Note: the PDK is modified. The flow below ran on ASAP7 with modified .lib files, in which the cells' delays, pin capacitances and power were randomly rescaled. The results are therefore not those of the original ASAP7. The other PDK files (.lef, .gds, wire RC) are unchanged.

### config.mk
export PLATFORM = asap7
export DESIGN_NAME = cam_capture
export DESIGN_NICKNAME = d
export VERILOG_FILES = /design/src/rtl/cam_capture.sv
export SDC_FILE = /design/constraint.sdc
export NUM_CORES = 1
export LEC_CHECK = 0
export ABC_AREA = 1
export CAP_MARGIN = 30
export CORE_MARGIN = 2.5
export CORE_UTILIZATION = 25
export CORNER = TC
export CTS_BUF_LIST = BUFx8_ASAP7_75t_R
export CTS_CLUSTER_DIAMETER = 50
export DETAILED_ROUTE_END_ITERATION = 12
export DONT_BUFFER_PORTS = 1
export MAX_ROUTING_LAYER = M5
export PLACE_DENSITY = 0.38
export REMOVE_ABC_BUFFERS = 1
export SLEW_MARGIN = 20
export SYNTH_ARGS = -nofsm -noshare
export SYNTH_HDL_FRONTEND = slang
export SYNTH_SLANG_ARGS = --single-unit
export TC_NLDM_LIB_FILES = /design/modified/asap7sc7p5t_AO_RVT_TT_nldm_211120.lib /design/modified/asap7sc7p5t_INVBUF_RVT_TT_nldm_220122.lib /design/modified/asap7sc7p5t_OA_RVT_TT_nldm_211120.lib /design/modified/asap7sc7p5t_SIMPLE_RVT_TT_nldm_211120.lib /design/modified/asap7sc7p5t_SEQ_RVT_TT_nldm_220123.lib
### constraint.sdc
# times in ps, capacitances in fF
create_clock -name pclk -period 470 [get_ports pclk]
set_input_delay 94 -clock pclk [delete_from_list [all_inputs] [get_ports pclk]]
set_output_delay 94 -clock pclk [all_outputs]
set_load 5 [all_outputs]
### src/rtl/cam_capture.sv
// Parallel camera capture: assembles BPP bytes into a pixel, tracks x/y, counts frames, flags line/frame size errors.
// Latency: pixel_valid one cycle after the last byte of a pixel; no backpressure, the camera is free-running.
module cam_capture #(
  parameter int DATA_W    = 8,
  parameter int BPP       = 2,
  parameter int MSB_FIRST = 1,
  parameter int H_ACTIVE  = 640,
  parameter int V_ACTIVE  = 480,
  localparam int XW = $clog2(H_ACTIVE + 1),
  localparam int YW = $clog2(V_ACTIVE + 1)
) (
  input  logic                  pclk,
  input  logic                  rst_n,
  input  logic                  vsync,
  input  logic                  href,
  input  logic [DATA_W-1:0]     d,
  input  logic                  enable,
  input  logic                  clear_err,
  output logic [DATA_W*BPP-1:0] pixel,
  output logic                  pixel_valid,
  output logic [XW-1:0]         x,
  output logic [YW-1:0]         y,
  output logic                  sof,
  output logic                  eol,
  output logic                  frame_done,
  output logic [15:0]           frame_cnt,
  output logic                  line_err,
  output logic                  frame_err
);

  typedef enum logic [2:0] {S_IDLE, S_WAIT_VS_HI, S_WAIT_VS_LO, S_FRAME, S_END} state_t;

  localparam logic [XW-1:0] LP_H    = XW'(H_ACTIVE);
  localparam logic [YW-1:0] LP_V    = YW'(V_ACTIVE);
  localparam logic [1:0]    LP_LAST = 2'(BPP - 1);

  state_t                  r_state;
  logic                    r_vsync_d, r_href_d;
  logic [1:0]              r_byte_cnt;
  logic [DATA_W-1:0]       r_bytes [BPP];
  logic [XW-1:0]           r_pcnt, r_x;
  logic [YW-1:0]           r_y;
  logic                    r_line_got;
  logic [DATA_W*BPP-1:0]   r_pixel;
  logic                    r_pixel_valid, r_sof, r_eol, r_frame_done;
  logic [15:0]             r_frame_cnt;
  logic                    r_line_err, r_frame_err;

  logic                    w_vs_rise, w_in_frame, w_end_go, w_line_ok;
  logic                    w_byte, w_pix_done, w_pix_drop, w_line_end;
  logic                    w_line_set, w_frame_set;
  logic [DATA_W*BPP-1:0]   w_pix_asm;

  assign w_vs_rise  = vsync & ~r_vsync_d;
  assign w_in_frame = (r_state == S_FRAME);
  assign w_end_go   = w_in_frame & w_vs_rise;
  assign w_line_ok  = (r_y < LP_V);
  assign w_byte     = w_in_frame & ~w_vs_rise & href & w_line_ok;
  assign w_pix_done = w_byte & (r_byte_cnt == LP_LAST);
  assign w_pix_drop = w_pix_done & (r_pcnt >= LP_H);
  // A falling href only closes a line that actually delivered bytes.
  assign w_line_end = w_in_frame & ~w_vs_rise & ~href & r_href_d & r_line_got;
  assign w_line_set = w_pix_drop |
                      (w_line_end & ((r_byte_cnt != 2'd0) | (r_pcnt != LP_H)));
  assign w_frame_set = (w_in_frame & ~w_vs_rise & href & ~w_line_ok) |
                       (w_end_go & (r_y != LP_V));

  // The final byte is taken straight from d, so the pixel is ready on the completing edge.
  always_comb begin
    w_pix_asm = '0;
    for (int i = 0; i < BPP; i++) begin
      if (MSB_FIRST != 0)
        w_pix_asm[(BPP-1-i)*DATA_W +: DATA_W] = (i == BPP-1) ? d : r_bytes[i];
      else
        w_pix_asm[i*DATA_W +: DATA_W] = (i == BPP-1) ? d : r_bytes[i];
    end
  end

  always_ff @(posedge pclk or negedge rst_n) begin
    if (!rst_n) begin
      for (int i = 0; i < BPP; i++) r_bytes[i] <= '0;
    end else begin
      for (int i = 0; i < BPP; i++)
        if (w_byte && (r_byte_cnt == 2'(i))) r_bytes[i] <= d;
    end
  end

  always_ff @(posedge pclk or negedge rst_n) begin
    if (!rst_n) begin
      r_state       <= S_IDLE;
      r_vsync_d     <= 1'b0;
      r_href_d      <= 1'b0;
      r_byte_cnt    <= 2'd0;
      r_pcnt        <= '0;
      r_x           <= '0;
      r_y           <= '0;
      r_line_got    <= 1'b0;
      r_pixel       <= '0;
      r_pixel_valid <= 1'b0;
      r_sof         <= 1'b0;
      r_eol         <= 1'b0;
      r_frame_done  <= 1'b0;
      r_frame_cnt   <= 16'd0;
      r_line_err    <= 1'b0;
      r_frame_err   <= 1'b0;
    end else begin
      r_vsync_d     <= vsync;
      r_href_d      <= href;
      r_pixel_valid <= 1'b0;
      r_sof         <= 1'b0;
      r_eol         <= 1'b0;
      r_frame_done  <= 1'b0;
      r_line_err    <= w_line_set  | (r_line_err  & ~clear_err);
      r_frame_err   <= w_frame_set | (r_frame_err & ~clear_err);
      case (r_state)
        S_IDLE:       if (enable) r_state <= S_WAIT_VS_HI;
        S_WAIT_VS_HI: if (!enable) r_state <= S_IDLE;
                      else if (vsync) r_state <= S_WAIT_VS_LO;
        S_WAIT_VS_LO: if (!enable) r_state <= S_IDLE;
                      else if (!vsync) r_state <= S_FRAME;
        S_FRAME: begin
          if (w_vs_rise) begin
            r_state      <= S_END;
            r_frame_done <= 1'b1;
            r_frame_cnt  <= r_frame_cnt + 16'd1;
            r_y          <= '0;
            r_x          <= '0;
            r_pcnt       <= '0;
            r_byte_cnt   <= 2'd0;
            r_line_got   <= 1'b0;
          end else if (w_byte) begin
            r_line_got <= 1'b1;
            if (w_pix_done) begin
              r_byte_cnt <= 2'd0;
              if (!w_pix_drop) begin
                r_pixel       <= w_pix_asm;
                r_pixel_valid <= 1'b1;
                r_x           <= r_pcnt;
                r_sof         <= (r_pcnt == '0) && (r_y == '0);
                r_pcnt        <= r_pcnt + XW'(1);
              end
            end else begin
              r_byte_cnt <= r_byte_cnt + 2'd1;
            end
          end else if (w_line_end) begin
            r_eol      <= 1'b1;
            r_byte_cnt <= 2'd0;
            r_pcnt     <= '0;
            r_x        <= '0;
            r_line_got <= 1'b0;
            r_y        <= r_y + YW'(1);
          end
        end
        S_END:   r_state <= enable ? S_WAIT_VS_LO : S_IDLE;
        default: r_state <= S_IDLE;
      endcase
    end
  end

  assign pixel       = r_pixel;
  assign pixel_valid = r_pixel_valid;
  assign x           = r_x;
  assign y           = r_y;
  assign sof         = r_sof;
  assign eol         = r_eol;
  assign frame_done  = r_frame_done;
  assign frame_cnt   = r_frame_cnt;
  assign line_err    = r_line_err;
  assign frame_err   = r_frame_err;

endmodule

### asap7_excerpts/config.mk
# Excerpt of asap7/config.mk
# The design's config.mk overrides what is set with ?=.
export DONT_USE_CELLS          = *x1p*_ASAP7* *xp*_ASAP7*
export DONT_USE_CELLS          += SDF* ICG*
export IO_PLACER_H             ?= M4
export IO_PLACER_V             ?= M5
export MIN_ROUTING_LAYER       ?= M2
export MIN_CLK_ROUTING_LAYER   ?= M4
export MAX_ROUTING_LAYER       ?= M7
### asap7_excerpts/tech.lef
# Excerpt of asap7/lef/asap7_tech_1x_201209.lef
LAYER M1
  TYPE ROUTING ;
  DIRECTION VERTICAL ;
  PITCH 0.036 ;
  WIDTH 0.018 ;
END M1
LAYER M2
  TYPE ROUTING ;
  DIRECTION HORIZONTAL ;
  WIDTH 0.018 ;
  PITCH 0.045 0.036 ;
END M2
LAYER M3
  TYPE ROUTING ;
  DIRECTION VERTICAL ;
  PITCH 0.036 ;
  WIDTH 0.018 ;
END M3
LAYER M4
  TYPE ROUTING ;
  DIRECTION HORIZONTAL ;
  PITCH 0.048 ;
  WIDTH 0.024 ;
END M4
LAYER M5
  TYPE ROUTING ;
  DIRECTION VERTICAL ;
  PITCH 0.048 ;
  WIDTH 0.024 ;
END M5
LAYER M6
  TYPE ROUTING ;
  DIRECTION HORIZONTAL ;
  PITCH 0.064 ;
  WIDTH 0.032 ;
END M6
LAYER M7
  TYPE ROUTING ;
  DIRECTION VERTICAL ;
  PITCH 0.064 ;
  WIDTH 0.032 ;
  TYPE ROUTING ;
  DIRECTION VERTICAL ;
END M7
# Excerpt of asap7/lef/asap7sc7p5t_28_R_1x_220121a.lef
SITE asap7sc7p5t
  CLASS CORE ;
  SIZE 0.054 BY 0.270 ;
END asap7sc7p5t
### asap7_excerpts/setRC.tcl
# Excerpt of asap7/setRC.tcl
# Resistance in kohm and capacitance in fF, per um of wire. Final timing uses extracted values instead.
set_layer_rc -layer M2 -resistance 4.62311E-02 -capacitance 1.84542E-01
set_layer_rc -layer M3 -resistance 3.63251E-02 -capacitance 1.53955E-01
set_layer_rc -layer M4 -resistance 2.03083E-02 -capacitance 1.89434E-01
set_layer_rc -layer M5 -resistance 1.93005E-02 -capacitance 1.71593E-01
set_layer_rc -layer M6 -resistance 1.18619E-02 -capacitance 1.76146E-01
set_layer_rc -layer M7 -resistance 1.25311E-02 -capacitance 1.47030E-01
set_wire_rc -signal -resistance 3.23151E-02 -capacitance 1.73323E-01
set_wire_rc -clock -resistance 5.13971E-02 -capacitance 1.44549E-01
### asap7_excerpts/modified/cells.lib
/* modified .lib: these are not the original PDK's values */
/* Excerpt of the modified library that the flow read. It holds, for a selection of cell families,
   the type with the most total area after synthesis of the first run. It also covers part of the
   worst setup path after layout of the first run. Some of that path's arcs have their delay table,
   with only the index points near the path's slews and loads. Where several tables fit an arc's
   edges, the slowest sets its delay; tables that set no delay on this path are left out. The other
   tables are samples, cut to their first index points. All files have the units and conditions of
   the first. Everything else is left out. */
/* /design/modified/asap7sc7p5t_AO_RVT_TT_nldm_211120.lib (modified) */
library (asap7sc7p5t_AO_RVT_TT_nldm_211120) {
  delay_model : table_lookup;
  capacitive_load_unit (1,ff);
  leakage_power_unit : "1pW";
  time_unit : "1ps";
  voltage_unit : "1V";
  input_threshold_pct_fall : 50;
  input_threshold_pct_rise : 50;
  nom_voltage : 0.7;
  output_threshold_pct_fall : 50;
  output_threshold_pct_rise : 50;
  slew_lower_threshold_pct_fall : 10;
  slew_lower_threshold_pct_rise : 10;
  slew_upper_threshold_pct_fall : 90;
  slew_upper_threshold_pct_rise : 90;
  lu_table_template (delay_template_7x7_x1) {
    variable_1 : input_net_transition;
    variable_2 : total_output_net_capacitance;
  }
  cell (AO21x1_ASAP7_75t_R) {
    area : 0.08748;
    leakage_power () {
      value : 245.093;
    }
    pin (Y) {
      direction : output;
      function : "(A1 * A2) + (B)";
      timing () {
        related_pin : "A1";
        timing_sense : positive_unate;
        timing_type : combinational;
        cell_rise (delay_template_7x7_x1) {
          index_1 ("5, 10");
          index_2 ("0.72, 1.44, 2.88");
          values ( \
            "28.2719, 33.8209, 43.9041", \
            "30.1505, 35.6968, 45.7708" \
          );
        }
      }
    }
    pin (A1) {
      direction : input;
      capacitance : 0.556025;
    }
    pin (A2) {
      direction : input;
      capacitance : 0.57002;
    }
    pin (B) {
      direction : input;
      capacitance : 0.570737;
    }
  }
}
/* /design/modified/asap7sc7p5t_INVBUF_RVT_TT_nldm_220122.lib (modified) */
library (asap7sc7p5t_INVBUF_RVT_TT_nldm_211120) {
  lu_table_template (delay_template_7x7_x1) {
    variable_1 : input_net_transition;
    variable_2 : total_output_net_capacitance;
  }
  power_lut_template (power_template_7x7_x1) {
    variable_1 : input_transition_time;
    variable_2 : total_output_net_capacitance;
  }
  cell (BUFx6f_ASAP7_75t_R) {
    area : 0.1458;
    leakage_power () {
      value : 720.319;
    }
    pin (Y) {
      direction : output;
      function : "A";
      timing () {
        related_pin : "A";
        timing_sense : positive_unate;
        timing_type : combinational;
        cell_rise (delay_template_7x7_x1) {
          index_1 ("5, 10, 20");
          index_2 ("2.88, 5.76");
          values ( \
            "23.0616, 26.8633", \
            "25.7792, 29.5731", \
            "30.969, 34.7476" \
          );
        }
      }
    }
    pin (A) {
      direction : input;
      capacitance : 0.878095;
    }
  }
  cell (INVx1_ASAP7_75t_R) {
    area : 0.04374;
    leakage_power () {
      value : 137.106;
    }
    pin (Y) {
      direction : output;
      function : "!A";
      internal_power () {
        related_pin : "A";
        rise_power (power_template_7x7_x1) {
          index_1 ("5, 10");
          index_2 ("0.72, 1.44");
          values ( \
            "0.18358, 0.188383", \
            "0.175518, 0.180049" \
          );
        }
      }
    }
    pin (A) {
      direction : input;
      capacitance : 0.440149;
    }
  }
  cell (INVx2_ASAP7_75t_R) {
    area : 0.05832;
    pin (Y) {
      direction : output;
      function : "!A";
      timing () {
        related_pin : "A";
        timing_sense : negative_unate;
        timing_type : combinational;
        cell_fall (delay_template_7x7_x1) {
          index_1 ("10, 20");
          index_2 ("5.76, 11.52");
          values ( \
            "16.3954, 26.9888", \
            "20.4606, 30.9949" \
          );
        }
      }
    }
    pin (A) {
      direction : input;
      capacitance : 0.846895;
    }
  }
}
/* /design/modified/asap7sc7p5t_OA_RVT_TT_nldm_211120.lib (modified) */
library (asap7sc7p5t_OA_RVT_TT_nldm_211120) {
  lu_table_template (delay_template_7x7_x1) {
    variable_1 : input_net_transition;
    variable_2 : total_output_net_capacitance;
  }
  power_lut_template (power_template_7x7_x1) {
    variable_1 : input_transition_time;
    variable_2 : total_output_net_capacitance;
  }
  cell (OAI21x1_ASAP7_75t_R) {
    area : 0.11664;
    leakage_power () {
      value : 270.364;
    }
    pin (Y) {
      direction : output;
      function : "(!A1 * !A2) + (!B)";
      timing () {
        related_pin : "B";
        timing_sense : negative_unate;
        timing_type : combinational;
        when : "(!A1 * A2)";
        cell_rise (delay_template_7x7_x1) {
          index_1 ("40, 80");
          index_2 ("0.72, 1.44, 2.88");
          values ( \
            "13.5165, 16.7053, 21.7296", \
            "18.0791, 22.5114, 29.4604" \
          );
        }
      }
      internal_power () {
        related_pin : "B";
        when : "(!A1 * A2)";
        rise_power (power_template_7x7_x1) {
          index_1 ("5, 10");
          index_2 ("0.72, 1.44");
          values ( \
            "0.608629, 0.615166", \
            "0.5909, 0.60274" \
          );
        }
      }
    }
    pin (A1) {
      direction : input;
      capacitance : 0.767556;
    }
    pin (A2) {
      direction : input;
      capacitance : 0.657223;
    }
    pin (B) {
      direction : input;
      capacitance : 0.862976;
    }
  }
}
/* /design/modified/asap7sc7p5t_SIMPLE_RVT_TT_nldm_211120.lib (modified) */
library (asap7sc7p5t_SIMPLE_RVT_TT_nldm_211120) {
  lu_table_template (delay_template_7x7_x1) {
    variable_1 : input_net_transition;
    variable_2 : total_output_net_capacitance;
  }
  cell (AND3x1_ASAP7_75t_R) {
    area : 0.08748;
    leakage_power () {
      value : 181.368;
    }
    pin (Y) {
      direction : output;
      function : "(A * B * C)";
      timing () {
        related_pin : "A";
        timing_sense : positive_unate;
        timing_type : combinational;
        cell_rise (delay_template_7x7_x1) {
          index_1 ("5, 10, 20");
          index_2 ("0.72, 1.44");
          values ( \
            "33.0738, 38.7853", \
            "35.0305, 40.8133", \
            "39.3583, 44.9749" \
          );
        }
      }
    }
    pin (A) {
      direction : input;
      capacitance : 0.460009;
    }
    pin (B) {
      direction : input;
      capacitance : 0.431352;
    }
    pin (C) {
      direction : input;
      capacitance : 0.430786;
    }
  }
  cell (NAND2x1_ASAP7_75t_R) {
    area : 0.08748;
    leakage_power () {
      value : 243.599;
    }
    pin (Y) {
      direction : output;
      function : "(!A) + (!B)";
    }
    pin (A) {
      direction : input;
      capacitance : 0.732735;
    }
    pin (B) {
      direction : input;
      capacitance : 0.732845;
    }
  }
  cell (NAND2x2_ASAP7_75t_R) {
    area : 0.1458;
    pin (Y) {
      direction : output;
      function : "(!A) + (!B)";
      timing () {
        related_pin : "A";
        timing_sense : negative_unate;
        timing_type : combinational;
        cell_rise (delay_template_7x7_x1) {
          index_1 ("40, 80");
          index_2 ("1.44, 2.88");
          values ( \
            "32.4213, 38.6836", \
            "44.2216, 53.0624" \
          );
        }
      }
    }
    pin (A) {
      direction : input;
      capacitance : 1.42232;
    }
    pin (B) {
      direction : input;
      capacitance : 1.50924;
    }
  }
  cell (NOR2x1_ASAP7_75t_R) {
    area : 0.08748;
    leakage_power () {
      value : 184.641;
    }
    pin (Y) {
      direction : output;
      function : "(!A * !B)";
    }
    pin (A) {
      direction : input;
      capacitance : 0.89121;
    }
    pin (B) {
      direction : input;
      capacitance : 0.90529;
    }
  }
  cell (NOR2x2_ASAP7_75t_R) {
    area : 0.1458;
    pin (Y) {
      direction : output;
      function : "(!A * !B)";
      timing () {
        related_pin : "B";
        timing_sense : negative_unate;
        timing_type : combinational;
        cell_fall (delay_template_7x7_x1) {
          index_1 ("20, 40, 80");
          index_2 ("2.88, 5.76");
          values ( \
            "15.9912, 21.4178", \
            "21.1234, 28.1868", \
            "27.9744, 37.7537" \
          );
        }
      }
    }
    pin (A) {
      direction : input;
      capacitance : 1.7184;
    }
    pin (B) {
      direction : input;
      capacitance : 1.82524;
    }
  }
  cell (OR3x1_ASAP7_75t_R) {
    area : 0.08748;
    leakage_power () {
      value : 268.699;
    }
    pin (Y) {
      direction : output;
      function : "(A) + (B) + (C)";
      timing () {
        related_pin : "A";
        timing_sense : positive_unate;
        timing_type : combinational;
        cell_rise (delay_template_7x7_x1) {
          index_1 ("5, 10, 20");
          index_2 ("0.72, 1.44");
          values ( \
            "17.6953, 21.7654", \
            "19.9239, 23.9864", \
            "23.7477, 27.82" \
          );
        }
      }
    }
    pin (A) {
      direction : input;
      capacitance : 0.425886;
    }
    pin (B) {
      direction : input;
      capacitance : 0.398205;
    }
    pin (C) {
      direction : input;
      capacitance : 0.398411;
    }
  }
  cell (TIEHIx1_ASAP7_75t_R) {
    area : 0.04374;
    leakage_power () {
      value : 1.9115;
    }
    pin (H) {
      direction : output;
      function : "1";
    }
  }
  cell (XOR2x2_ASAP7_75t_R) {
    area : 0.16038;
    leakage_power () {
      value : 442.696;
    }
    pin (Y) {
      direction : output;
      function : "(A * !B) + (!A * B)";
      timing () {
        related_pin : "A";
        timing_sense : positive_unate;
        timing_type : combinational;
        when : "!B";
        cell_rise (delay_template_7x7_x1) {
          index_1 ("5, 10, 20");
          index_2 ("1.44, 2.88, 5.76");
          values ( \
            "38.2996, 44.795, 55.9271", \
            "40.3052, 46.7962, 57.9281", \
            "44.0241, 50.4848, 61.578" \
          );
        }
      }
    }
    pin (A) {
      direction : input;
      capacitance : 0.727461;
    }
    pin (B) {
      direction : input;
      capacitance : 0.767904;
    }
  }
}
/* /design/modified/asap7sc7p5t_SEQ_RVT_TT_nldm_220123.lib (modified) */
library (asap7sc7p5t_SEQ_RVT_TT_nldm_220123) {
  lu_table_template (delay_template_7x7) {
    variable_1 : input_net_transition;
    variable_2 : total_output_net_capacitance;
  }
  power_lut_template (passive_power_template_7x1) {
    variable_1 : input_transition_time;
  }
  cell (DFFASRHQNx1_ASAP7_75t_R) {
    area : 0.37908;
    leakage_power () {
      value : 620.393;
    }
    pin (QN) {
      direction : output;
      function : "IQN";
      timing () {
        related_pin : "CLK";
        timing_sense : non_unate;
        timing_type : rising_edge;
        cell_fall (delay_template_7x7) {
          index_1 ("20, 40, 80");
          index_2 ("2.88, 5.76, 11.52");
          values ( \
            "120.028, 142.325, 178.216", \
            "129.437, 151.74, 187.656", \
            "143.083, 165.392, 201.315" \
          );
        }
      }
    }
    pin (CLK) {
      direction : input;
      capacitance : 0.351803;
      internal_power () {
        when : "(!D * !RESETN * !SETN * !QN)";
        rise_power (passive_power_template_7x1) {
          index_1 ("5, 10");
          values ( \
            "0.301726, 0.298442" \
          );
        }
      }
    }
    pin (D) {
      direction : input;
      capacitance : 0.426876;
    }
    pin (RESETN) {
      direction : input;
      capacitance : 0.56224;
    }
    pin (SETN) {
      direction : input;
      capacitance : 0.820382;
    }
    ff (IQN,IQNN) {
      clear : "!SETN";
      clocked_on : "CLK";
      next_state : "!D";
      preset : "!RESETN";
    }
  }
}
Results with the modified .lib:
Word-level counts from Yosys, hierarchy flattened
Index checks and enable logic that the tools add are counted.
- $add $sub $neg: 4
- magnitude comparators: 2
- bitwise logic cells: 26
- divide/modulo/power cells: 0
- shift operators: 0
- multiply operators: 0
- reductions and logical operators: 15
- equal/unequal tests: 14
- mux-type cells: 43
- operators with widths (operator ; number):
    10-bit two-way mux ; 9
    9-bit two-way mux ; 3
    1-bit two-way mux ; 19
    3-bit two-way mux ; 6
    16-bit by 1-bit adder with 16-bit output, second input constant ; 1
    1-bit AND ; 15
    3-bit one-hot mux with 5 select lines ; 1
    10-bit by 1-bit adder with 10-bit output, second input constant ; 1
    10-bit >= comparator, second input constant ; 1
    10-bit logical NOT ; 1
    2-bit two-way mux ; 5
    10-bit != test, second input constant ; 1
    9-bit by 1-bit adder with 9-bit output, second input constant ; 1
    9-bit logical NOT ; 1
    9-bit less-than comparator, second input constant ; 1
    3-bit != test, second input constant ; 3
    9-bit != test, second input constant ; 1
    4-bit AND reduction ; 2
    3-bit by 2-bit == test with 1-bit output, second input constant ; 2
    2-bit != test, second input constant ; 3
    1-bit inverter ; 6
    1-bit bitwise OR ; 5
    5-bit AND reduction ; 1
    2-bit AND reduction ; 2
    11 further kinds ; 13
- output and inout bits: 57
- memory bits (writable): 0
- word-level logic and storage cells: 121
- memories kept: 0
- bits in latches: 0
- memory bits (read-only): 0
- flip-flop bits (word level): 83

Longest topological paths before layout
Gate-level depths: netlist of the first run.
- word-level depth: 13
- mapped depth: 11
- depth with buffers taken out: 11

Worst setup path after synthesis of the first run
OpenSTA, ideal clock, no wires.
- kind: reg2reg
- start: register r_state[2]
- end: register r_pcnt[3]
- data required time: 423.0 ps
- path slack: 49.8 ps
- path buffers: 1
- data arrival time: 373.2 ps
- stages on the path, launching flop included: 11
- path through: DFFASRHQNx1 > NAND2x2 > NOR2x2 > NAND2x2 > INVx2 > NAND2x1 > OAI21x1 > INVx3 > NOR2x2 > BUFx6f > OAI22x1
- word-level cells in the longest chain between the ends: 8
- elaborated cells between the ends (all ways): 15
- classes of those cells: eq/ne: 3; mux: 2; bitwise: 8; reduce/logical: 2
- ends and longest elaborated chain (element ; line ; source):
    start: declaration ; 37 ; state_t r_state;
    start signal: assignment ; 154 ; S_END: r_state <= enable ? S_WAIT_VS_LO : S_IDLE;
    3-bit by 2-bit == test with 1-bit output (*) ; 55, 115 ;
    1-bit AND ; 58, 62 ;
    1-bit AND (2 in series) ; 58 ; assign w_byte = w_in_frame & ~w_vs_rise & href & w_line_ok;
    1-bit AND ; 59 ; assign w_pix_done = w_byte & (r_byte_cnt == LP_LAST);
    1-bit AND ; 60 ; assign w_pix_drop = w_pix_done & (r_pcnt >= LP_H);
    3-bit != test (no line) ; -- ;
    4-bit AND reduction (no line) ; -- ;
    end signal: assignment ; 140 ; r_pcnt <= r_pcnt + XW'(1);
    end: declaration ; 41 ; logic [XW-1:0] r_pcnt, r_x;
Every way passes the cells marked *; elsewhere a longest branch is shown, timed or not.
A chain may end at the register's enable or synchronous reset.

Worst setup path in the final report of the first run
- start: register r_state[2]
- end: register r_pcnt[7]
The elaborated chain is that of the path after synthesis.

Cells and area after synthesis of the first run, for the excerpt's cell types
- instances and area (cell type ; number ; total area (µm²)):
    DFFASRHQNx1 ; 83 ; 31.464
    OAI21x1 ; 80 ; 9.331
    INVx1 ; 111 ; 4.855
    NAND2x1 ; 50 ; 4.374
    NOR2x1 ; 28 ; 2.449
    XOR2x2 ; 13 ; 2.085
    BUFx6f ; 9 ; 1.312
    NAND2x2 ; 5 ; 0.729
    AO21x1 ; 8 ; 0.700
    OR3x1 ; 7 ; 0.612
    NOR2x2 ; 4 ; 0.583
    AND3x1 ; 5 ; 0.437
    INVx2 ; 6 ; 0.350
    TIEHIx1 ; 1 ; 0.044
    other types (19) ; 85 ; 10.614
    total ; 495 ; 69.940

Cell delays on the worst setup path of the routed design of the first run
With extracted wires. A load is pins plus wire; the timer also models wire resistance, so a delay can differ from the table's value at that load.
- kind: reg2reg
- clock arrival at the launching flip-flop: 84.8 ps
- arcs (cell type ; arc ; transitions ; wire delay to the input (ps) ; slew at the input (ps) ; fanout ; output load (fF) ; arc delay (ps)):
    DFFASRHQNx1 ; CLK->QN ; rise->fall ; 0.0 ; 22.9 ; 5 ; 3.70 ; 127.6
    NAND2x2 ; A->Y ; fall->rise ; 0.3 ; 74.0 ; 2 ; 2.31 ; 47.6
    NOR2x2 ; B->Y ; rise->fall ; 0.1 ; 47.9 ; 3 ; 3.05 ; 22.9
    NAND2x2 ; B->Y ; fall->rise ; 0.2 ; 29.6 ; 3 ; 4.17 ; 34.5
    NOR3x2 ; B->Y ; rise->fall ; 0.4 ; 48.8 ; 5 ; 7.04 ; 36.8
    OAI21x1 ; B->Y ; fall->rise ; 0.7 ; 41.4 ; 1 ; 0.86 ; 14.3
    INVx2 ; A->Y ; rise->fall ; 0.0 ; 17.5 ; 9 ; 8.25 ; 23.1
    NOR2x2 ; B->Y ; fall->rise ; 1.7 ; 37.3 ; 13 ; 11.42 ; 39.6
    INVx1 ; A->Y ; rise->fall ; 0.4 ; 64.5 ; 6 ; 4.94 ; 43.7
    OAI21x1 ; A1->Y ; fall->rise ; 0.3 ; 55.3 ; 1 ; 0.49 ; 20.6
- data arrival time: 499.6 ps
- data required time: 526.0 ps
- path slack: 26.4 ps

Results with the modified .lib:
==> run_results.csv, run 1 <==
group,metric,value,unit
sta,grt_setup_unrepaired,"no",
sta,tns,0,ps
worst_setup_path,cp_num_cells,9,
clock_network,clock_latency,87,ps
clock_network,cts_inserted_buffers,9,
final_layout,syn_to_final_growth,12.6,%
floorplanning,rows,61,
floorplanning,die_h,21.7,um
worst_setup_path,cp_slowest_cell,"DFFASRHQNx1",
floorplanning,coreArea,275,um^2
grt,track_usage,0.0509,
synth,synth_cell_type_count,33,
route,wirelength,1.50,mm
grt,globalRoute.totalOverflow,0,
sta,min_period_over_period,0.944,
route,vias,4159,
power_and_ir_drop,finalPower,0.000858,W
power_and_ir_drop,p_seq_frac,0.393,
route,viasPerCell,5.87,
worst_setup_path,crit_required,526,ps
worst_setup_path,crit_end,"r_pcnt[7]$_DFFE_PN0P_",
worst_setup_path,cp_max_fo,13,
final_layout,mostFrequentLayoutCell,"INVx1",
route,drc_errors,0,
clock_network,clk_pin_slew,23,ps
final_layout,final_util,0.287,
worst_setup_path,rr_worst_depth,9,
final_layout,diodes,0,
power_and_ir_drop,p_sw_frac,0.360,
synth,syn_area_per_cell,0.141,um^2
floorplanning,pin_count,71,
floorplanning,start_util,0.254,
run_status,status,"completed",
synth,netlist_area,69.9,um^2
final_layout,nets,595,
final_layout,drive_gt1_frac,0.150,
power_and_ir_drop,clkPwrFrac,0.193,
final_layout,nFillCells,1282,
worst_setup_path,setup.worst_path.end_class,"flop",
worst_setup_path,max_stage_delay,128,ps
clock_network,cts_setup_buffers,0,
sta,maxSlewViolCount,0,
sta,max_slew.worst_pin.slew,163,ps
worst_setup_path,crit_type,"flop to flop",
power_and_ir_drop,cellPowerDensity,10900,nW/um^2
worst_setup_path,worstPathArrival,500,ps
placed_design,dp_hpwl,1.09,mm
sta,timing.final.crit_period,444,ps
worst_setup_path,rrSetupSlack,26,ps
route,avgRoutedWirePerCell,2.11,um
job,cap_violations,0,
clock_network,clockBufferDepth,2,
worst_setup_path,worstPathCellList,"NAND2x2 > NOR2x2 > NAND2x2 > NOR3x2 > OAI21x1 > INVx2 > NOR2x2 > INVx1 > OAI21x1",
final_layout,final_cell_mix,"111 x INVx1, 83 x DFFASRHQNx1, 83 x TIEHIx1",
route,drtAntennaViolNets,0,
hold_path,whs_path_depth,1,
grt,grt_pass1_wl,2.33,mm
synth,ys_ff_latch,83,
power_and_ir_drop,p_leak,110,nW
synth,ys_seq_area_frac,0.450,
sta,hold_viol,0,
sta,max_freq,2.25,GHz
final_layout,seqCellArea,31.5,um^2
worst_setup_path,start_kind,"flop",
worst_setup_path,critPathTopFamily,"simple AND/OR/NAND/NOR gates",
sta,finalSetupViolCount,0,
sta,slew_headroom,0.490,
synth,yosys_warnings,1,
clock_network,cts_tree,"done",
clock_network,cts_num_sinks,83,
floorplanning,dieArea,472,um^2
power_and_ir_drop,internal-power,0.000549,W
synth,syn_inst,495,
route,drtIter0Drc,61,
power_and_ir_drop,switchingPower,0.000308,W
grt,grt_pass1_vias,4004,
clock_network,htreeDepth,3,
final_layout,multi_input_area,29.9,um^2
route,drt_pass1_iterations,4,
clock_network,cts_hold_buf,12,
sta,skew,5.16,ps
power_and_ir_drop,peakVddDrop,3100,uV
worst_setup_path,critPathLaunch,"r_state[2]$_DFFE_PN0P_",
placed_design,port_buffers,0,
placed_design,gp_congestion,0.563,
worst_setup_path,rr_endpoint,"r_pcnt[7]$_DFFE_PN0P_",
power_and_ir_drop,p_comb_frac,0.414,
hold_path,hp-class,"primary input to flop",
floorplanning,die_w,21.7,um
worst_setup_path,r2r_start,"r_state[2]$_DFFE_PN0P_",
worst_setup_path,critical_path_buf_inv_count,2,
clock_network,cts-root-buf,"BUFx8",
grt,grt_max_degree,84,
-- cells by family (layout without fill, tap and decap cells) --
kind of cell | count (synthesis) | in the layout | synth area share
buf+inv | 148 | 157 | 0.121
simple gates | 132 | 132 | 0.200
compound gates | 117 | 117 | 0.196
flops | 83 | 83 | 0.450
xor+xnor | 14 | 14 | 0.0321
other cells | 1 | 83 | 0.000625
-- power by group through the flow --
stage	logic, W	registers, W	clock network, W
floorplan	0.000312	0.000341	0
global placement	0.000355	0.000344	0
detailed placement	0.000356	0.000345	0
CTS	0.000363	0.000338	0.000171
global route	0.000377	0.000343	0.000178
finish	0.000355	0.000337	0.000166
-- how the worst min path moves through the flow --
stage / start / end / slack, ps
2_1_floorplan: rst_n / eol$_DFF_PN0_ / 59
3_3_place_gp: rst_n / pixel_valid$_DFF_PN0_ / 59
3_5_place_dp: rst_n / pixel_valid$_DFF_PN0_ / 59
4_1_cts: vsync / r_vsync_d$_DFF_PN0_ / 3
5_1_grt: href / r_href_d$_DFF_PN0_ / 0.8
6_report: href / r_href_d$_DFF_PN0_ / 7
-- final cells by class --
class,count,share of cell area
Clock inverter,6,0.00962
Clock buffer,10,0.0222
Tap cell,122,0.0452
Timing Repair Buffer,22,0.0291
Multi-Input combinational cell,263,0.380
Tie cell,83,0.0461
Inverter,119,0.0683
Sequential cell,83,0.399
-- metrics by stage --
step	hold WS, ps	instance area, um^2	worst slack, ps	std cells
final	6.94	78.8	26.4	708
after global routing	0.821	78.8	0.933	708
after CTS	3.17	78.6	21.8	706
after detailed placement	59.4	75.1	17.4	678
after global placement	59.4	75.1	24.6	678
after floorplan	58.9	70.4	16.7	548
-- routing by layer --
layer / global-route usage / wire length [um]
M2: 0.0882 / 644
M3: 0.0723 / 677
M4: 0.0194 / 123
M5: 0.0120 / 51
M6: - / 0
M7: - / 0
-- cells in the mapped netlist --
cell type,count,area share
BUFx4f,1,0.0017
XOR2x2,13,0.030
OR2x2,1,0.0013
OA21x2,11,0.016
AND4x1,2,0.0029
AND3x1,5,0.0063
INVx5,1,0.0015
OR3x1,7,0.0088
INVx3,1,0.0010
NAND2x2,5,0.010
NAND3x2,1,0.0042
AOI21x1,3,0.0050
INVx1,111,0.069
INVx2,6,0.0050
OAI22x1,15,0.031
OAI21x1,80,0.13
NOR3x2,1,0.0042
BUFx6f,9,0.019
BUFx12f,1,0.0038
BUFx3,7,0.0088
NAND3x1,3,0.0069
NOR2x1,28,0.035
NOR3x1,15,0.034
XNOR2x2,1,0.0023
NOR2x2,4,0.0083
AND3x4,1,0.0029
TIEHIx1,1,0.00063
AO21x1,8,0.010
NAND2x1,50,0.063
OR4x1,5,0.0073
AND2x2,4,0.0050
DFFASRHQNx1,83,0.45
BUFx2,11,0.011
-- registers in the layout (all words and copies together), names as in the netlist --
name / flops
line_err: 1
eol: 1
x: 10
r_href_d: 1
frame_err: 1
r_state: 3
r_pcnt: 10
r_bytes: 8
y: 9
frame_cnt: 16
sof: 1
r_byte_cnt: 2
frame_done: 1
pixel_valid: 1
pixel: 16
r_line_got: 1
r_vsync_d: 1
(Power assumes the default switching activity.)
==> inputs of run 2 (changes only) <==
--- a/config.mk
+++ b/config.mk
@@ -15,7 +15,7 @@
 export DETAILED_ROUTE_END_ITERATION = 12
 export DONT_BUFFER_PORTS = 1
 export MAX_ROUTING_LAYER = M5
-export PLACE_DENSITY = 0.38
+export PLACE_DENSITY = 0.39
 export REMOVE_ABC_BUFFERS = 1
 export SLEW_MARGIN = 20
 export SYNTH_ARGS = -nofsm -noshare
==> constraint.sdc (replaced) <==
# times in ps, capacitances in fF
create_clock -name pclk -period 390 [get_ports pclk]
set_input_delay 78 -clock pclk [delete_from_list [all_inputs] [get_ports pclk]]
set_output_delay 78 -clock pclk [all_outputs]
set_load 5 [all_outputs]
Results with the modified .lib:
==> run 2 against run 1 <==
  * The flow now finishes with violations (setup timing)
  * Design area increased by 9.7%
  * Global-route usage increased by 0.13 points
  * Count of clock-buffer cells in the layout decreased by 1
  * Maximum frequency increased by 13%
  * Sequential power increased by 19%
  * Highest routed layer unchanged
==> run_results.csv, run 2 (synthesis gave the netlist of run 1 again) <==
group,metric,value,unit
hold_path,min_from,"href",
sta,slew_headroom,0.534,
sta,hold_viol,0,
clock_network,cts-root-buf,"BUFx8",
grt,grt_pass1_wl,2.38,mm
floorplanning,pin_count,71,
hold_path,hp-class,"primary input to flop",
route,avgRoutedWirePerCell,2.03,um
route,drtIter0Drc,80,
power_and_ir_drop,p_leak,141,nW
clock_network,cts_tree,"done",
final_layout,drive_gt1_frac,0.231,
worst_setup_path,crit_required,465,ps
hold_path,min_to,"r_byte_cnt[0]$_DFFE_PN0P_",
placed_design,port_buffers,0,
placed_design,gp_congestion,0.581,
worst_setup_path,r2r_start,"r_state[2]$_DFFE_PN0P_",
floorplanning,dieArea,472,um^2
final_layout,nets,649,
route,viasPerCell,5.83,
worst_setup_path,start_kind,"flop",
sta,min_period_over_period,1.00,
route,drt_pass1_iterations,3,
route,wirelength,1.55,mm
worst_setup_path,setup.worst_path.end_class,"flop",
floorplanning,start_util,0.254,
route,drtAntennaViolNets,0,
route,vias,4441,
floorplanning,rows,61,
worst_setup_path,rr_endpoint,"r_pcnt[3]$_DFFE_PN0P_",
clock_network,clockBufferDepth,2,
sta,max_slew.worst_pin.slew,149,ps
sta,max_freq,2.56,GHz
final_layout,diodes,0,
power_and_ir_drop,peakVddDrop,4680,uV
clock_network,clock_latency,86,ps
sta,tns,-3.88,ps
clock_network,cts_inserted_buffers,9,
worst_setup_path,critPathLaunch,"r_state[2]$_DFFE_PN0P_",
final_layout,mostFrequentLayoutCell,"INVx1",
grt,grt_max_degree,84,
sta,grt_setup_unrepaired,"yes",
worst_setup_path,cp_max_fo,7,
floorplanning,die_h,21.7,um
worst_setup_path,rrSetupSlack,-1,ps
worst_setup_path,crit_type,"flop to flop",
run_status,violations,"setup timing",
sta,skew,5.48,ps
grt,track_usage,0.0522,
worst_setup_path,rr_worst_depth,8,
run_status,status,"finished with violations",
clock_network,clk_pin_slew,24,ps
job,cap_violations,0,
floorplanning,die_w,21.7,um
final_layout,final_cell_mix,"106 x INVx1, 83 x DFFASRHQNx1, 83 x TIEHIx1",
worst_setup_path,worstPathArrival,466,ps
clock_network,htreeDepth,3,
grt,grt_pass1_vias,4270,
power_and_ir_drop,cellPowerDensity,12900,nW/um^2
final_layout,final_util,0.314,
sta,maxSlewViolCount,0,
grt,globalRoute.totalOverflow,0,
sta,final.setup.worst_slack,-1.07,ps
sta,timing.final.crit_period,391,ps
clock_network,cts_num_sinks,83,
hold_path,whs_path_depth,3,
final_layout,syn_to_final_growth,23.6,%
placed_design,dp_hpwl,1.16,mm
floorplanning,coreArea,275,um^2
route,drc_errors,0,
sta,finalSetupViolCount,6,
## run 2: changes by cell type in the layout (fill, tap and decap cells not counted), sizes merged
cell,delta
BUF,+52
INV,+1
NOR2,+1
## run 2: stage by stage
stage	hold WS, ps	total power [W]	cells	setup slack [ps]	area [um^2]
6_report	4.73	0.00111	762	-1.07	86.4
5_1_grt	0.136	0.00116	762	-15.2	86.4
4_1_cts	0.0558	0.00112	755	-3.65	85.5
3_5_place_dp	43.4	0.000908	719	-29.6	81.1
3_3_place_gp	43.4	0.000905	719	-21.9	81.1
2_1_floorplan	42.9	0.000788	548	-63.3	70.4
## run 2: area by class of cell
cell class                      instances  area [um^2]
Fill cell                            1244          188
Timing Repair Buffer                   75         9.70
Clock inverter                          7        0.875
Tap cell                              122         3.56
Sequential cell                        83         31.5
Inverter                              119         5.47
Tie cell                               83         3.63
Multi-Input combinational cell        264         30.2
Clock buffer                            9         1.57
## run 2: how the worst max path moves through the flow
stage / cells after the start / endpoint
after floorplan: 9 / frame_cnt[5]$_DFFE_PN0P_
after global placement: 11 / r_pcnt[7]$_DFFE_PN0P_
after detailed placement: 11 / r_pcnt[7]$_DFFE_PN0P_
after CTS: 8 / r_pcnt[3]$_DFFE_PN0P_
after global routing: 8 / x[2]$_DFFE_PN0P_
final: 8 / r_pcnt[3]$_DFFE_PN0P_
## run 2: repair_timing
| item | in CTS | in global routing |
|---|---|---|
| pin swaps | 6 | 15 |
| setup endpoints to repair | 25 | 53 |
| setup buffers | 2 | 3 |
| hold endpoints to repair | 104 | 4 |
| cloned | 2 | 0 |
| hold buffers | 16 | 4 |
## run 2: report_power, final
part | internal, W | switching, W
combinational | 0.000268 | 0.000254
sequential | 0.000353 | 0.0000470
clock | 0.000106 | 0.0000840
total | 0.000728 | 0.000385
## run 2: layer usage
metal  GRT usage  part of all wire  wire (um)  up-vias
M2        0.0877              0.42        649     2508
M6             -                 0          0        0
M5        0.0146             0.041         63        0
M1             -                 -          -     1714
M3        0.0770              0.47        730      158
M4        0.0168             0.068        105       61
M7             -                 0          0        -
## run 2: critical path: stages (launching register included)
cell and delay (ps):
DFFASRHQNx1 119, NAND2x2 40, NOR2x2 22, NAND2x2 34, NOR3x2 33, BUFx6f 40, NAND3x2 28, BUFx6f 48
OAI22x1 14
==> inputs of run 3 (changes only) <==
==> constraint.sdc (replaced) <==
# times in ps, capacitances in fF
create_clock -name pclk -period 390 [get_ports pclk]
set_input_delay 19.5 -clock pclk [delete_from_list [all_inputs] [get_ports pclk]]
set_output_delay 19.5 -clock pclk [all_outputs]
set_load 5 [all_outputs]
Results with the modified .lib:
==> run 3 against run 2 <==
  * The run still ends with setup timing unresolved
  * Design area rose by 2.7%
  * Count of clock-buffer cells in the layout did not move
  * Flip-flop and latch count did not move
  * Maximum frequency barely moved
  * Worst hold slack improved by 2.3 ps
  * Largest power group unchanged
  * Highest routed layer unchanged
==> run_results.csv, run 3 (synthesis gave the netlist of run 1 again) <==
group,metric,value,unit
run_status,status,"finished with violations",
run_status,violations,"setup timing",
worst_setup_path,worstPathArrival,466,ps
sta,skew,5.43,ps
grt,globalRoute.totalOverflow,0,
worst_setup_path,r2r_start,"r_state[2]$_DFFE_PN0P_",
route,drc_errors,0,
sta,grt_setup_unrepaired,"yes",
sta,finalSetupViolCount,6,
sta,max_slew.worst_pin.slew,154,ps
final_layout,final_cell_mix,"108 x INVx1, 83 x DFFASRHQNx1, 83 x TIEHIx1",
final_layout,nFillCells,1266,
sta,min_period_over_period,1.00,
sta,slew_headroom,0.519,
route,drtIter0Drc,70,
power_and_ir_drop,peakVddDrop,5110,uV
sta,max_freq,2.56,GHz
route,avgRoutedWirePerCell,1.99,um
worst_setup_path,start_kind,"flop",
final_layout,nets,684,
clock_network,clockBufferDepth,2,
clock_network,htreeDepth,3,
worst_setup_path,max_stage_delay,119,ps
final_layout,drive_gt1_frac,0.268,
route,wirelength,1.58,mm
worst_setup_path,cp_max_fo,7,
power_and_ir_drop,finalPower,0.00111,W
worst_setup_path,crit_required,465,ps
floorplanning,die_h,21.7,um
floorplanning,rows,61,
worst_setup_path,critical_path_buf_inv_count,2,
worst_setup_path,worstPathCellList,"NAND2x2 > NOR2x2 > NAND2x2 > NOR3x2 > BUFx6f > NAND3x2 > BUFx6f > OAI22x1",
worst_setup_path,crit_type,"flop to flop",
floorplanning,die_w,21.7,um
job,cap_violations,0,
clock_network,cts-root-buf,"BUFx8",
grt,track_usage,0.0534,
floorplanning,pin_count,71,
floorplanning,coreArea,275,um^2
final_layout,mostFrequentLayoutCell,"INVx1",
power_and_ir_drop,cellPowerDensity,12500,nW/um^2
placed_design,placed_area,81.1,um^2
sta,final.setup.worst_slack,-1.16,ps
route,drtAntennaViolNets,0,
grt,grt_pass1_vias,4478,
worst_setup_path,cp_slowest_cell,"DFFASRHQNx1",
clock_network,cts_tree,"done",
floorplanning,start_util,0.254,
sta,timing.final.crit_period,391,ps
hold_path,hp-class,"primary input to flop",
worst_setup_path,critPathLaunch,"r_state[2]$_DFFE_PN0P_",
worst_setup_path,critPathTopFamily,"simple AND/OR/NAND/NOR gates",
final_layout,stdcell_area,88.7,um^2
route,viasPerCell,5.75,
final_layout,syn_to_final_growth,26.9,%
clock_network,clk_pin_slew,26,ps
clock_network,cts_inserted_buffers,9,
clock_network,clock_latency,86,ps
final_layout,diodes,0,
sta,hold_viol,0,
worst_setup_path,setup.worst_path.end_class,"flop",
power_and_ir_drop,p_leak,144,nW
route,drt_pass1_iterations,4,
floorplanning,dieArea,472,um^2
placed_design,gp_congestion,0.581,
route,vias,4585,
clock_network,cts_num_sinks,83,
sta,maxSlewViolCount,0,
placed_design,dp_hpwl,1.16,mm
grt,grt_max_degree,84,
hold_path,min_from,"d[0]",
placed_design,port_buffers,0,
grt,grt_pass1_wl,2.45,mm
[run 3: cell count changes in the layout (fill, tap and decap cells not counted)]
| cell | previous run | this run |
|---|---|---|
| BUFx2 | 19 | 57 |
| BUFx6f | 54 | 50 |
| INVx1 | 106 | 108 |
| INVx2 | 10 | 8 |
| BUFx8 | 10 | 11 |
[run 3: path summary, 6_finish.rpt]
| path | cells past startpoint | end | slack (ps) |
|---|---|---|---|
| setup / recovery | 8 | r_pcnt[3]$_DFFE_PN0P_ | -1 |
| hold / removal | 4 | r_bytes[8]$_DFFE_PN0P_ | 7 |
| setup reg to reg | 8 | r_pcnt[3]$_DFFE_PN0P_ | -1 |
| hold reg to reg | 1 | pixel[11]$_DFFE_PN0P_ | 81 |
| max in group asynchronous | 4 | frame_cnt[3]$_DFFE_PN0P_ | 308 |
| min in group asynchronous | 4 | pixel_valid$_DFF_PN0_ | 25 |
[run 3: final cells by class]
| cell class | count | area [um^2] | area share |
|---|---|---|---|
| clock buffer | 9 | 1.57 | 0.0177 |
| clock inverter | 7 | 0.875 | 0.00986 |
| inverter | 119 | 5.44 | 0.0613 |
| multi-input combinational | 264 | 30.2 | 0.340 |
| sequential | 83 | 31.5 | 0.355 |
| tap | 122 | 3.56 | 0.0401 |
| tie | 83 | 3.63 | 0.0409 |
| timing repair buffer | 110 | 12.1 | 0.136 |
[run 3: stage by stage]
| step | instances | util | setup TNS (ps) | setup WS (ps) | hold slack (ps) |
|---|---|---|---|---|---|
| floorplan | 548 | - | -998 | -63.3 | -15.6 |
| global placement | 719 | 0.295 | -128 | -21.9 | -15.1 |
| detailed placement | 719 | 0.295 | -221 | -29.6 | -15.1 |
| CTS | 794 | 0.321 | -33.8 | -3.61 | 0.150 |
| global route | 797 | 0.323 | -430 | -15.1 | 0.649 |
| finish | 797 | 0.323 | -4.30 | -1.16 | 7.07 |
[run 3: tightest hold or removal path, delay by kind of cell]
family / cells / cell delay, ps
buffers and inverters: 3 / 80
AO/OA/AOI/OAI: 1 / 23
[run 3: routing by layer]
layer,wire [um],share of wire,vias to the layer above,global-route usage
M1,-,-,1784,-
M6,0,0,0,-
M2,660,0.42,2596,0.0900
M3,753,0.48,142,0.0794
M4,107,0.068,63,0.0170
M7,0,0,-,-
M5,61,0.039,0,0.0142
[run 3: where the power goes]
part	switching (W)	leakage (nW)	total [W]	internal, W
logic	0.000254	110	0.000521	0.000267
registers	0.0000483	28.3	0.000402	0.000353
clock network	0.0000839	5.90	0.000190	0.000106
total	0.000386	144	0.00111	0.000726
[run 3: what timing repair did]
item,in CTS,in global routing
setup buffers,0,1
gates cloned,2,0
endpoints found under the hold margin,124,2
setup endpoints to repair,23,50
hold buffers,57,2
pin swaps,6,16
